### src/rtl/vga_timing_gen.sv
// Raster timing generator: free-running 11-bit horizontal/vertical counters decoded into
// registered hsync, vsync, video_active, pix_x/pix_y, line_start and frame_start.
// Optional feature macro VGA_FRAME_CNT_EN adds a 16-bit frame counter output frame_cnt_o.
// H_TOTAL and V_TOTAL must not exceed 2048.
module vga_timing_gen #(
  parameter int unsigned H_ACTIVE = 1024,
  parameter int unsigned H_FP     = 24,
  parameter int unsigned H_SYNC   = 136,
  parameter int unsigned H_BP     = 160,
  parameter int unsigned V_ACTIVE = 768,
  parameter int unsigned V_FP     = 3,
  parameter int unsigned V_SYNC   = 6,
  parameter int unsigned V_BP     = 29,
  parameter bit          H_POL    = 1'b0,
  parameter bit          V_POL    = 1'b0
) (
  input  logic        clk_i,
  input  logic        rst_i,
  input  logic        pix_en_i,
  output logic        hsync_o,
  output logic        vsync_o,
  output logic        video_active_o,
  output logic [9:0]  pix_x_o,
  output logic [9:0]  pix_y_o,
  output logic        line_start_o,
`ifdef VGA_FRAME_CNT_EN
  output logic        frame_start_o,
  output logic [15:0] frame_cnt_o
`else
  output logic        frame_start_o
`endif
);

  localparam int unsigned HTotal = H_ACTIVE + H_FP + H_SYNC + H_BP;
  localparam int unsigned VTotal = V_ACTIVE + V_FP + V_SYNC + V_BP;

  localparam logic [10:0] HLast = 11'(HTotal - 1);
  localparam logic [10:0] VLast = 11'(VTotal - 1);

  // Compares run at 12 bits so a sync pulse ending exactly at 2048 still decodes.
  localparam logic [11:0] HActEnd  = 12'(H_ACTIVE);
  localparam logic [11:0] HSyncBeg = 12'(H_ACTIVE + H_FP);
  localparam logic [11:0] HSyncEnd = 12'(H_ACTIVE + H_FP + H_SYNC);
  localparam logic [11:0] VActEnd  = 12'(V_ACTIVE);
  localparam logic [11:0] VSyncBeg = 12'(V_ACTIVE + V_FP);
  localparam logic [11:0] VSyncEnd = 12'(V_ACTIVE + V_FP + V_SYNC);

  logic [10:0] h_cnt_q, h_cnt_d;
  logic [10:0] v_cnt_q, v_cnt_d;
  logic        hsync_q, hsync_d;
  logic        vsync_q, vsync_d;
  logic        active_q, active_d;
  logic [9:0]  pix_x_q, pix_x_d;
  logic [9:0]  pix_y_q, pix_y_d;
  logic        line_start_q, line_start_d;
  logic        frame_start_q, frame_start_d;

  logic [11:0] h_ext, v_ext;
  logic        h_vis, v_vis, h_in_sync, v_in_sync;

  assign h_ext     = {1'b0, h_cnt_q};
  assign v_ext     = {1'b0, v_cnt_q};
  assign h_vis     = h_ext < HActEnd;
  assign v_vis     = v_ext < VActEnd;
  assign h_in_sync = (h_ext >= HSyncBeg) && (h_ext < HSyncEnd);
  assign v_in_sync = (v_ext >= VSyncBeg) && (v_ext < VSyncEnd);

  // Next-state: advance counters and decode the pre-increment position on enabled cycles.
  always_comb begin
    h_cnt_d       = h_cnt_q;
    v_cnt_d       = v_cnt_q;
    hsync_d       = hsync_q;
    vsync_d       = vsync_q;
    active_d      = active_q;
    pix_x_d       = pix_x_q;
    pix_y_d       = pix_y_q;
    line_start_d  = 1'b0;
    frame_start_d = 1'b0;
    if (pix_en_i) begin
      if (h_cnt_q == HLast) begin
        h_cnt_d = '0;
        v_cnt_d = (v_cnt_q == VLast) ? '0 : v_cnt_q + 11'd1;
      end else begin
        h_cnt_d = h_cnt_q + 11'd1;
      end
      hsync_d       = h_in_sync ? H_POL : ~H_POL;
      vsync_d       = v_in_sync ? V_POL : ~V_POL;
      active_d      = h_vis && v_vis;
      pix_x_d       = (h_vis && v_vis) ? h_cnt_q[9:0] : '0;
      pix_y_d       = (h_vis && v_vis) ? v_cnt_q[9:0] : '0;
      line_start_d  = (h_cnt_q == '0);
      frame_start_d = (h_cnt_q == '0) && (v_cnt_q == '0);
    end
  end

  // State and output registers; async assert, release synchronised upstream.
  always_ff @(posedge clk_i or posedge rst_i) begin
    if (rst_i) begin
      h_cnt_q       <= '0;
      v_cnt_q       <= '0;
      hsync_q       <= ~H_POL;
      vsync_q       <= ~V_POL;
      active_q      <= 1'b0;
      pix_x_q       <= '0;
      pix_y_q       <= '0;
      line_start_q  <= 1'b0;
      frame_start_q <= 1'b0;
    end else begin
      h_cnt_q       <= h_cnt_d;
      v_cnt_q       <= v_cnt_d;
      hsync_q       <= hsync_d;
      vsync_q       <= vsync_d;
      active_q      <= active_d;
      pix_x_q       <= pix_x_d;
      pix_y_q       <= pix_y_d;
      line_start_q  <= line_start_d;
      frame_start_q <= frame_start_d;
    end
  end

  assign hsync_o        = hsync_q;
  assign vsync_o        = vsync_q;
  assign video_active_o = active_q;
  assign pix_x_o        = pix_x_q;
  assign pix_y_o        = pix_y_q;
  assign line_start_o   = line_start_q;
  assign frame_start_o  = frame_start_q;

`ifdef VGA_FRAME_CNT_EN
  logic [15:0] frame_cnt_q, frame_cnt_d;

  // Frame counter steps on the same edge that raises frame_start, wrapping naturally.
  always_comb begin
    frame_cnt_d = frame_cnt_q;
    if (frame_start_d) begin
      frame_cnt_d = frame_cnt_q + 16'd1;
    end
  end

  // Frame counter register.
  always_ff @(posedge clk_i or posedge rst_i) begin
    if (rst_i) begin
      frame_cnt_q <= '0;
    end else begin
      frame_cnt_q <= frame_cnt_d;
    end
  end

  assign frame_cnt_o = frame_cnt_q;
`endif

endmodule

### config.mk
export PLATFORM = ihp-sg13g2
export DESIGN_NAME = vga_timing_gen
export DESIGN_NICKNAME = d
export VERILOG_FILES = /design/src/rtl/vga_timing_gen.sv
export SDC_FILE = /design/constraint.sdc
export NUM_CORES = 1
export LEC_CHECK = 0
export BUFFER_PORTS_ARGS = -buffer_cell sg13g2_buf_2
export CORE_MARGIN = 30
export CORE_UTILIZATION = 30
export CTS_BUF_LIST = sg13g2_buf_4 sg13g2_buf_8 sg13g2_buf_16
export DETAILED_ROUTE_END_ITERATION = 6
export GPL_ROUTABILITY_DRIVEN = 0
export MAX_ROUTING_LAYER = Metal4
export PLACE_DENSITY_LB_ADDON = 0.2
export SLEW_MARGIN = 10
export SYNTH_ARGS = -nofsm -noshare
export SYNTH_HDL_FRONTEND = slang
export SYNTH_SLANG_ARGS = --single-unit
### constraint.sdc
create_clock -name clk_i -period 1.35 [get_ports clk_i]
set_input_delay 0.135 -clock clk_i [delete_from_list [all_inputs] [get_ports clk_i]]
set_output_delay 0.135 -clock clk_i [all_outputs]
set_load 0.03 [all_outputs]
* After elaboration in Yosys (flattened, before gate mapping)
Cells that the tools add are included.
Cells by class: $add $sub $neg 2, $lt $le $gt $ge 6, eq/ne operators 2, multiplexer cells 8, reduce and logical (&&, ||, !) cells 7
Operators by type and width (count):
- 11-bit by 1-bit adder with 11-bit output, second input constant | 2
- 11-bit logical NOT | 2
- 11-bit by 10-bit less-than comparator with 1-bit output, second input constant | 2
- 11-bit less-than comparator, second input constant | 2
- 11-bit 2-to-1 mux | 2
- 10-bit 2-to-1 mux | 2
- 11-bit by 10-bit equality test with 1-bit output, second input constant | 1
- 11-bit equality test, second input constant | 1
- 11-bit by 10-bit greater-or-equal comparator with 1-bit output, second input constant | 1
- 11-bit greater-or-equal comparator, second input constant | 1
- 1-bit logical AND | 4
- 1-bit 2-to-1 mux | 4
- 2-bit AND reduction | 1
Storage, ports and cells: register bits after elaboration 47, input port bits 3, output and inout port bits 25, logic and storage cells 34

* Longest topological paths before layout
Gate-level depths: netlist of the first run.
word-level depth 3, mapped depth 8, depth with buffers taken out 5

* Worst setup path before layout of the first run
Ideal clock, no wire load.
path type reg-to-reg, start register h_cnt_q[1], end register v_cnt_q[7], setup time 123 ps, arrival 1089 ps, required time 1227 ps, slack 137 ps, cell stages (with the launch flop) 8, path buffers 2, period minus slack after synthesis 1213 ps, cells stage by stage dfrbpq_1 > and4_2 > and4_1 > buf_8 > and2_2 > buf_8 > nand4_1 > xnor2_1
Between the ends: cells in the longest elaborated chain, start to end 2
Ends and longest elaborated chain:
- start, declared | RTL line 48 | logic [10:0] h_cnt_q, h_cnt_d;
- start signal, assigned | RTL line 109 | h_cnt_q <= h_cnt_d;
- 11-bit equality test | RTL line 80 | if (h_cnt_q == HLast) begin
- 2-bit AND reduction (no line)
- end signal, assigned | RTL line 110 | v_cnt_q <= v_cnt_d;
- end, declared | RTL line 49 | logic [10:0] v_cnt_q, v_cnt_d;
Every way passes these cells. A chain may end at the register's enable or synchronous reset.

* Worst setup path after layout of the first run
start register h_cnt_q[2], end register v_cnt_q[7]
The elaborated chain is that of the path after synthesis.

==> results of run 1 <==
==> layout make-up <==
cell class | instances | area (um2) | area share, %
clock buffer | 9 | 131 | 3.00
clock inverter | 1 | 5.44 | 0.125
inverter | 27 | 147 | 3.38
multi-input combinational | 116 | 1240 | 28.5
sequential | 47 | 2300 | 52.9
timing repair buffer | 63 | 526 | 12.1
==> power by group through the flow <==
stage / Sequential [uW] / Clock (uW) / Combinational [uW]
4_1_cts: 2190 / 573 / 416
3_5_place_dp: 2220 / 0 / 413
6_report: 2200 / 554 / 404
3_3_place_gp: 2220 / 0 / 416
5_1_grt: 2210 / 622 / 447
2_1_floorplan: 2290 / 0 / 181
==> state kept, by name (all words and copies together), names as in the netlist <==
| name | count |
|---|---|
| h_cnt_q | 11 |
| v_cnt_q | 11 |
| pix_x_o | 10 |
| pix_y_o | 10 |
| frame_start_o | 1 |
| hsync_o | 1 |
| line_start_o | 1 |
| video_active_o | 1 |
| vsync_o | 1 |
==> kinds of logic (layout without fill, tap and decap cells) <==
| logic type | Yosys count | count (layout) |
|---|---|---|
| and+or+nand+nor | 59 | 59 |
| DFF | 47 | 47 |
| AOI/OAI and AO/OA | 39 | 39 |
| buffers and inverters | 37 | 100 |
| xor gates and xnor gates | 15 | 15 |
| muxes | 3 | 3 |
==> per-stage QoR <==
stage | hold WS, ns | instances | power (uW) | cell area (um2)
after global routing | 0.161 | 263 | 3280 | 4350
after floorplan | 0.269 | 200 | 2470 | 3820
after detailed placement | 0.287 | 248 | 2630 | 4170
after CTS | 0.161 | 258 | 3180 | 4310
final | 0.163 | 263 | 3150 | 4350
after global placement | 0.285 | 248 | 2630 | 4170
==> layout by cell type (no fill, tap or decap), drive strengths merged, types with 4 or more instances in the layout <==
cell,Yosys,layout
o21ai,12,12
nand3,9,9
and4,4,4
nand4,9,9
xnor2,11,11
dfrbpq,47,47
nand2,13,13
nor4,5,5
inv,27,28
a21oi,5,5
a22oi,21,21
nor3,4,4
nor2,10,10
buf,10,72
xor2,4,4
==> what timing repair did <==
| action | CTS | global route |
|---|---|---|
| gates resized for setup | 0 | 3 |
| endpoints found under the setup margin | 0 | 2 |
| hold endpoints to repair | 0 | 0 |
| setup buffers | 0 | 5 |
==> worst reg2reg max path, stage by stage, from the launching register on <==
cell	delay, ns
dfrbpq_2	0.21
and4_2	0.22
and4_2	0.23
and2_2	0.16
buf_1	0.09
nand4_1	0.13
xnor2_1	0.12
==> final timing paths <==
| check | endpoint | slack, ns | cells past startpoint |
|---|---|---|---|
| hold reg to reg | vsync_o | 0.29 | 2 |
| max in group asynchronous | pix_x_o[5] | 0.79 | 4 |
| setup / recovery | v_cnt_q[7] | 0.07 | 6 |
| setup reg to reg | v_cnt_q[7] | 0.07 | 6 |
| min in group asynchronous | pix_y_o[8] | 0.22 | 2 |
| hold / removal | h_cnt_q[3] | 0.16 | 3 |
==> routing by layer <==
metal	vias to the layer above	wire length, um	track usage, %
Metal4	0	4	0
Metal5	-	0	-
Metal1	857	-	-
Metal3	2	3440	5.80
Metal2	693	3700	7.61
==> results.yml, run 1 <==
logic_synthesis:
  ys.flop_type: "dfrbpq_1"
  yosys.area_share.simple_pct: 14.7
  synth_comb_area_leader: "simple AND/OR/NAND/NOR gates"
  synth_common_cells: "dfrbpq_1, inv_1, a22oi_1"
  synth.area.top_cells: "dfrbpq_1, a22oi_1, xnor2_1, inv_1, o21ai_1"
  synth_top_area_share_pct: 60.2
  synth_top_area_cell: "dfrbpq_1"
  synth_area_um2: 3820
  synth_compound_area_share_pct: 10.3
  syn_nets: 203
  yosysMostFrequentCell: "dfrbpq_1"
  ys_ff_latch: 47
  syn_inst: 200
  synthXorXnorAreaFrac_pct: 5.70
  synth.area.mux_share_pct: 1.42
  synth_cell_types: 26
  synth_warnings: 1
  postSynthAreaPerCell_um2: 19.1
  seq_area_frac_synth_pct: 60.2
timing:
  drv_fanout: 0
  rsz0062_at_grt: "no"
  setup_viol: 0
  period_share_pct: 94.5
  setup_tns_ns: 0
  period_needed_ns: 1.28
  max_freq_ghz: 0.784
  slew_headroom_pct: 89.7
  drv_slew: 0
  worstMarginPinSlew_ns: 0.258
  hold_violations: 0
  fin_skew_ns: 0.00928
  setup_slack_ns: 0.0745
cts:
  cts.sink_count: 47
  cts_buffer_depth: 2
  cts_tree: "done"
  hold_buffers: 0
  cts_inserted_buffers: 9
  clk_latency_ns: 0.24
  clkSlewWorstSetupHoldPaths_ns: 0.05
  cts-root-buf: "buf_4"
  htreeDepth: 3
placed_design:
  port_buffers: 27
  dp_hpwl_mm: 5.45
  post-place-ws_ns: 0.0634
floorplanning:
  ios: 28
  die-height_um: 173
  rows: 29
  taps: 0
  die_w_um: 173
  die_area_um2: 29900
  initial_core_util_pct: 31.0
  core-area_um2: 12300
layout:
  nets: 267
  n_antenna_cell: 0
  syn2layout_area_growth_pct: 13.9
  final_layout_size_suffix_gt1_share_pct: 17.5
  nFillCells: 825
  final_util_pct: 35.4
critical_path:
  crit_buf_inv: 1
  critPathSlowestCell: "and4_2"
  critical_path_peak_fanout: 7
  cp_top_family: "simple AND/OR/NAND/NOR gates"
  cp_data_arrival_time_ns: 1.40
  r2r-start: "h_cnt_q[2]"
  path_common_cell: "and4_2"
  critical_path_required_ns: 1.47
  critPathCaptureType: "flop"
  crit_chain: "and4_2, and4_2, and2_2, buf_1, nand4_1, xnor2_1"
  cpPeakStageDelay_ns: 0.23
  setup.worst_path.start: "h_cnt_q[2]"
  start_kind: "flop"
  crit_type: "flop to flop"
power_and_ir_drop:
  p_leak_uw: 0.509
  p_seq_share_pct: 69.6
  p_sw_uw: 638
  internal-power_uw: 2520
  clock_power_share_pct: 17.6
  p_per_area_nw_per_um2: 725
  swShare_pct: 20.2
  ir_drop_mv: 5.65
  p_comb_share_pct: 12.8
grt:
  grt_pass1_wl_mm: 11.1
  antenna_found_initial: 0
  overflow: 0
  grt_start_max_net_pins: 9
  grt_pass1_vias: 1722
  grt_usage_pct: 4.58
min_path:
  hp-start: "pix_en_i"
  hp-class: "primary input to flop"
detailed_routing:
  drt-initial-drc-count: 96
  wirelength_mm: 7.14
  detail_route.first_pass.iterations: 4
  viasPerCell: 5.90
  final_antenna_net_count: 0
  wire_per_inst_um: 27.2
  via_count: 1552
  drc: 0
run:
  drv_cap: 0
run_status:
  status: "completed"
(Power assumes the default switching activity.)
==> run 2: changes to the inputs <==
==> constraint.sdc (replaced) <==
create_clock -name clk_i -period 1.35 [get_ports clk_i]
set_input_delay 0.0675 -clock clk_i [delete_from_list [all_inputs] [get_ports clk_i]]
set_output_delay 0.0675 -clock clk_i [all_outputs]
set_load 0.03 [all_outputs]
==> run 2 against run 1 <==
Register-to-register slack lost 0.02 ns; cell count down 3.0%; clock power shrank 0.7%; fmax down 1.8%; highest routed layer unchanged; hold slack got worse by 0.045 ns; count of clock-buffer cells in the layout unchanged; largest cell class unchanged; sequential power hardly changed; combinational power decreased by 2%; global-route usage about the same.
==> results.yml, run 2 (same netlist as run 1, synthesis figures left out) <==
run_status:
  status: "completed"
detailed_routing:
  viasPerCell: 6.12
  via_count: 1560
  routed-wl-metal4_um: 3
  wl_metal2_mm: 3.46
  wirelength_mm: 6.97
  dr_wl_metal3_mm: 3.51
  wire_per_inst_um: 27.3
  detail_route.first_pass.iterations: 4
  final_antenna_net_count: 0
  drc: 0
  drt-initial-drc-count: 51
placed_design:
  dp.cells: 245
  dp_hpwl_mm: 5.42
  port_buffers: 27
  post-place-ws_ns: 0.0409
cts:
  cts_setup_buffers: 0
  cts-root-buf: "buf_4"
  cts_inserted_buffers: 9
  cts_buffer_depth: 2
  cts.sink_count: 47
  cts_tree: "done"
  clk_latency_ns: 0.24
  post_cts_resized: 0
  hold_buffers: 0
  clkSlewWorstSetupHoldPaths_ns: 0.05
  htreeDepth: 3
floorplanning:
  core-area_um2: 12300
  die-height_um: 173
  ios: 28
  die_w_um: 173
  rows: 29
  initial_core_util_pct: 31.0
  die_area_um2: 29900
  taps: 0
timing:
  fin_skew_ns: 0.00467
  rsz0062_at_grt: "no"
  max_freq_ghz: 0.770
  setup_viol: 0
  worstMarginPinSlew_ns: 0.270
  setup_slack_ns: 0.0511
  period_share_pct: 96.2
  setup_tns_ns: 0
  slew_headroom_pct: 89.3
  hold_violations: 0
  period_needed_ns: 1.30
  drv_fanout: 0
  drv_slew: 0
grt:
  overflow: 0
  antenna_found_initial: 0
  grt_start_max_net_pins: 9
  grt_pass1_vias: 1757
  grt_usage_pct: 4.56
  grt_pass1_wl_mm: 11.1
layout:
  top_regs: "h_cnt_q (11), v_cnt_q (11)"
  final_layout_size_suffix_gt1_share_pct: 17.6
  syn2layout_area_growth_pct: 11.9
  fin_cells: 255
  n_antenna_cell: 0
  layout_common_cells: "dfrbpq_1, buf_2, inv_1"
  nets: 259
  final_common_cell: "dfrbpq_1"
critical_path:
  critical_path_required_ns: 1.46
  critPathCaptureType: "flop"
  r2r-start: "h_cnt_q[2]"
  start_kind: "flop"
  setup.worst_path.start: "h_cnt_q[2]"
  cp_data_arrival_time_ns: 1.41
  crit_type: "flop to flop"
  critical_path_peak_fanout: 8
min_path:
  hp-start: "pix_en_i"
  hp-class: "primary input to flop"
power_and_ir_drop:
  ir_drop_mv: 14.0
  p_leak_uw: 0.516
  p_per_area_nw_per_um2: 733
run:
  drv_cap: 0
## run 2: cell count changes in the layout (fill, tap and decap cells not counted), sizes merged
cell / change
buf: -8
## run 2: worst paths after layout
kind / to / slack, ns / cells past startpoint
worst max-delay path: v_cnt_q[1] / 0.05 / 6
worst min-delay path: h_cnt_q[3] / 0.12 / 3
worst max register to register: v_cnt_q[1] / 0.05 / 6
worst min register to register: hsync_o / 0.29 / 2
max in group asynchronous: pix_x_o[5] / 0.81 / 4
min in group asynchronous: h_cnt_q[0] / 0.16 / 2
## run 2: report_power, final
part	internal, uW	switching [uW]
sequential	2100	87.0
clock	247	302
combinational	161	236
## run 2: final cells by class
| type | count | area, um2 |
|---|---|---|
| Inverter | 27 | 147 |
| Clock buffer | 9 | 131 |
| Sequential cell | 47 | 2300 |
| Timing Repair Buffer | 55 | 463 |
| Fill cell | 807 | 8030 |
| Multi-Input combinational cell | 116 | 1230 |
| Clock inverter | 1 | 5.44 |
## run 2: critical path, cell delays in order, from the launching register on
cell and delay (ns):
dfrbpq_1 0.22, and4_2 0.23, and4_1 0.25, and2_2 0.19, buf_1 0.12, nand3_1 0.09, o21ai_1 0.09
## run 2: per-stage QoR
| stage | cell area [um2] | hold WS (ns) | total power [uW] | utilization, % |
|---|---|---|---|---|
| after detailed placement | 4140 | 0.289 | 2630 | 33.6 |
| after floorplan | 3820 | 0.202 | 2470 | - |
| after CTS | 4280 | 0.115 | 3170 | 34.7 |
| after global routing | 4280 | 0.113 | 3260 | 34.7 |
| final | 4280 | 0.118 | 3140 | 34.7 |
| after global placement | 4140 | 0.284 | 2630 | 33.6 |
## run 2: metal layers
layer | vias up | share of wire [%] | track usage, %
Metal1 | 842 | - | -
Metal2 | 714 | 50 | 7.26
Metal3 | 4 | 50 | 6.00
Metal4 | 0 | 0.043 | 0
Metal5 | - | 0 | -
==> run 3: changes to the inputs <==
--- a/config.mk
+++ b/config.mk
@@ -5,6 +5,7 @@
 export SDC_FILE = /design/constraint.sdc
 export NUM_CORES = 1
 export LEC_CHECK = 0
+export ABC_AREA = 1
 export BUFFER_PORTS_ARGS = -buffer_cell sg13g2_buf_2
 export CORE_MARGIN = 30
 export CORE_UTILIZATION = 30
==> run 3 against run 2 <==
Sequential cell count stayed put; routed wire length is essentially flat; register-to-register slack improved by 0.15 ns; clock power is 2% lower; sequential power about the same; fmax is 13% higher; largest cell class unchanged; highest routed layer unchanged.
==> results.yml, run 3 <==
floorplanning:
  taps: 0
  ios: 28
  die-height_um: 174
  die_w_um: 174
  initial_core_util_pct: 31.2
  core-area_um2: 12400
  die_area_um2: 30100
  rows: 29
cts:
  cts_setup_buffers: 0
  post_cts_resized: 0
  htreeDepth: 3
  cts_tree: "done"
  cts-root-buf: "buf_4"
  hold_buffers: 0
  cts_buffer_depth: 2
  clkSlewWorstSetupHoldPaths_ns: 0.05
  cts.sink_count: 47
  clk_latency_ns: 0.23
  cts_inserted_buffers: 9
critical_path:
  crit_type: "flop to flop"
  critPathCaptureType: "flop"
  crit_chain: "nand2_2, nor2_2, nand2_2, nor2_2, nand2_2, nor2b_2, nand2_2, a21oi_1"
  critPathSlowestCell: "dfrbpq_1"
  start_kind: "flop"
  critical_path_required_ns: 1.46
  cp_data_arrival_time_ns: 1.26
  cp.depth: 8
  cpPeakStageDelay_ns: 0.24
  critical_path_peak_fanout: 7
  worstRegToRegCells: 8
  crit_buf_inv: 0
  cp_top_family: "simple AND/OR/NAND/NOR gates"
  path_common_cell: "nand2_2"
timing:
  drv_fanout: 0
  setup_tns_ns: 0
  rsz0062_at_grt: "no"
  worstMarginPinSlew_ns: 0.234
  max_freq_ghz: 0.869
  drv_slew: 0
  period_needed_ns: 1.15
  period_share_pct: 85.2
  hold_violations: 0
  slew_headroom_pct: 90.7
  fin_skew_ns: 0.00316
  setup_viol: 0
  hold-worst-slack_ns: 0.0451
power_and_ir_drop:
  ir_drop_mv: 15.1
  p_sw_uw: 634
  p_leak_uw: 0.517
  p_seq_share_pct: 70.4
  p_per_area_nw_per_um2: 714
  internal-power_uw: 2470
  clock_power_share_pct: 17.4
  p_total_uw: 3100
  swShare_pct: 20.5
  p_comb_share_pct: 12.2
logic_synthesis:
  synth_cell_types: 23
  synth_common_cells: "dfrbpq_1, nand2_1, inv_1"
  synth_top_area_cell: "dfrbpq_1"
  yosysMostFrequentCell: "dfrbpq_1"
  synth_warnings: 1
  syn_nets: 233
  ys.flop_type: "dfrbpq_1"
  synth_top_area_share_pct: 59.5
  syn_inst: 230
  synth.area.top_cells: "dfrbpq_1, nand2_1, o21ai_1, inv_1, xnor2_1"
  synth_area_um2: 3870
  ys_ff_latch: 47
  seq_area_frac_synth_pct: 59.5
  postSynthAreaPerCell_um2: 16.8
grt:
  grt_usage_pct: 4.48
  antenna_found_initial: 0
  overflow: 0
  grt_pass1_wl_mm: 11.0
  grt_start_max_net_pins: 9
  grt_pass1_vias: 1749
layout:
  layout_common_cells: "dfrbpq_1, nand2_1, inv_1"
  top_regs: "h_cnt_q (11), v_cnt_q (11)"
  nets: 283
  syn2layout_area_growth_pct: 12.2
  nFillCells: 832
  final_common_cell: "dfrbpq_1"
  final_layout_size_suffix_gt1_share_pct: 19.0
  n_antenna_cell: 0
min_path:
  hp-class: "primary input to flop"
  whs_path_depth: 2
placed_design:
  dp_hpwl_mm: 5.46
  port_buffers: 27
detailed_routing:
  viasPerCell: 5.82
  via_count: 1625
  dr_wl_metal3_mm: 3.24
  wirelength_mm: 6.98
  drc: 0
  detail_route.first_pass.iterations: 4
  routed-wl-metal4_um: 47
  wl_metal2_mm: 3.69
  drt-initial-drc-count: 56
  wire_per_inst_um: 25.0
  final_antenna_net_count: 0
run_status:
  status: "completed"
run:
  drv_cap: 0
[run 3: cell types whose count changed in the layout (fill, tap and decap cells not counted), moves of 5 or more]
cell     previous run  this run
a21oi_1             5        10
a22oi_1            21         2
buf_1              23        14
inv_1              28        35
nand2_1            12        40
nand2_2             1         6
o21ai_1            12        24
[run 3: layer usage]
metal   track usage, %  share of wire (%)
Metal2            7.93                 53
Metal3            5.29                 46
Metal4               0               0.67
Metal5               -                  0
[run 3: power by group through the flow]
stage                     clock network [uW]  logic (uW)  registers (uW)
final                                    540         377            2180
after global routing                     611         419            2200
after CTS                                566         383            2180
after detailed placement                   0         380            2210
after global placement                     0         387            2200
after floorplan                            0         263            2200
[run 3: kinds of logic after synthesis]
family / synth area share (%)
and+or+nand+nor: 22.5
DFF: 59.5
buffers and inverters: 5.72
AOI/OAI and AO/OA: 8.53
xor gates and xnor gates: 3.75
[run 3: metrics by stage]
step | worst slack [ns] | std cells | utilization (%) | cell area, um2
3_3_place_gp | 0.244 | 269 | 33.9 | 4210
3_5_place_dp | 0.192 | 269 | 33.9 | 4210
4_1_cts | 0.172 | 279 | 35.0 | 4340
5_1_grt | 0.0900 | 279 | 35.0 | 4340
2_1_floorplan | 0.254 | 230 | - | 3870
6_report | 0.199 | 279 | 35.0 | 4340
[run 3: worst register-to-register path, stage delays in order (launching register included)]
cell	delay, ns
dfrbpq_1	0.24
nand2_2	0.09
nor2_2	0.14
nand2_2	0.11
nor2_2	0.08
nand2_2	0.13
nor2b_2	0.11
nand2_2	0.06
a21oi_1	0.06
[run 3: final timing paths]
check                            from  slack (ns)          to
min in group asynchronous       rst_i        0.15  h_cnt_q[9]
max                        h_cnt_q[0]        0.20  v_cnt_q[5]
min                          pix_en_i        0.05     hsync_o
min reg2reg                pix_y_o[3]        0.29  pix_y_o[3]
max reg2reg                h_cnt_q[0]        0.20  v_cnt_q[5]
max in group asynchronous       rst_i        0.82  pix_y_o[5]
[run 3: area by class of cell]
class	count	area (um2)	share of cell area [%]
clock buffers	9	131	3.01
clock inverters	1	5.44	0.125
inverters	34	185	4.26
flip-flops and latches	47	2300	53.0
multi-input cells	144	1350	31.0
repair buffers	44	374	8.60
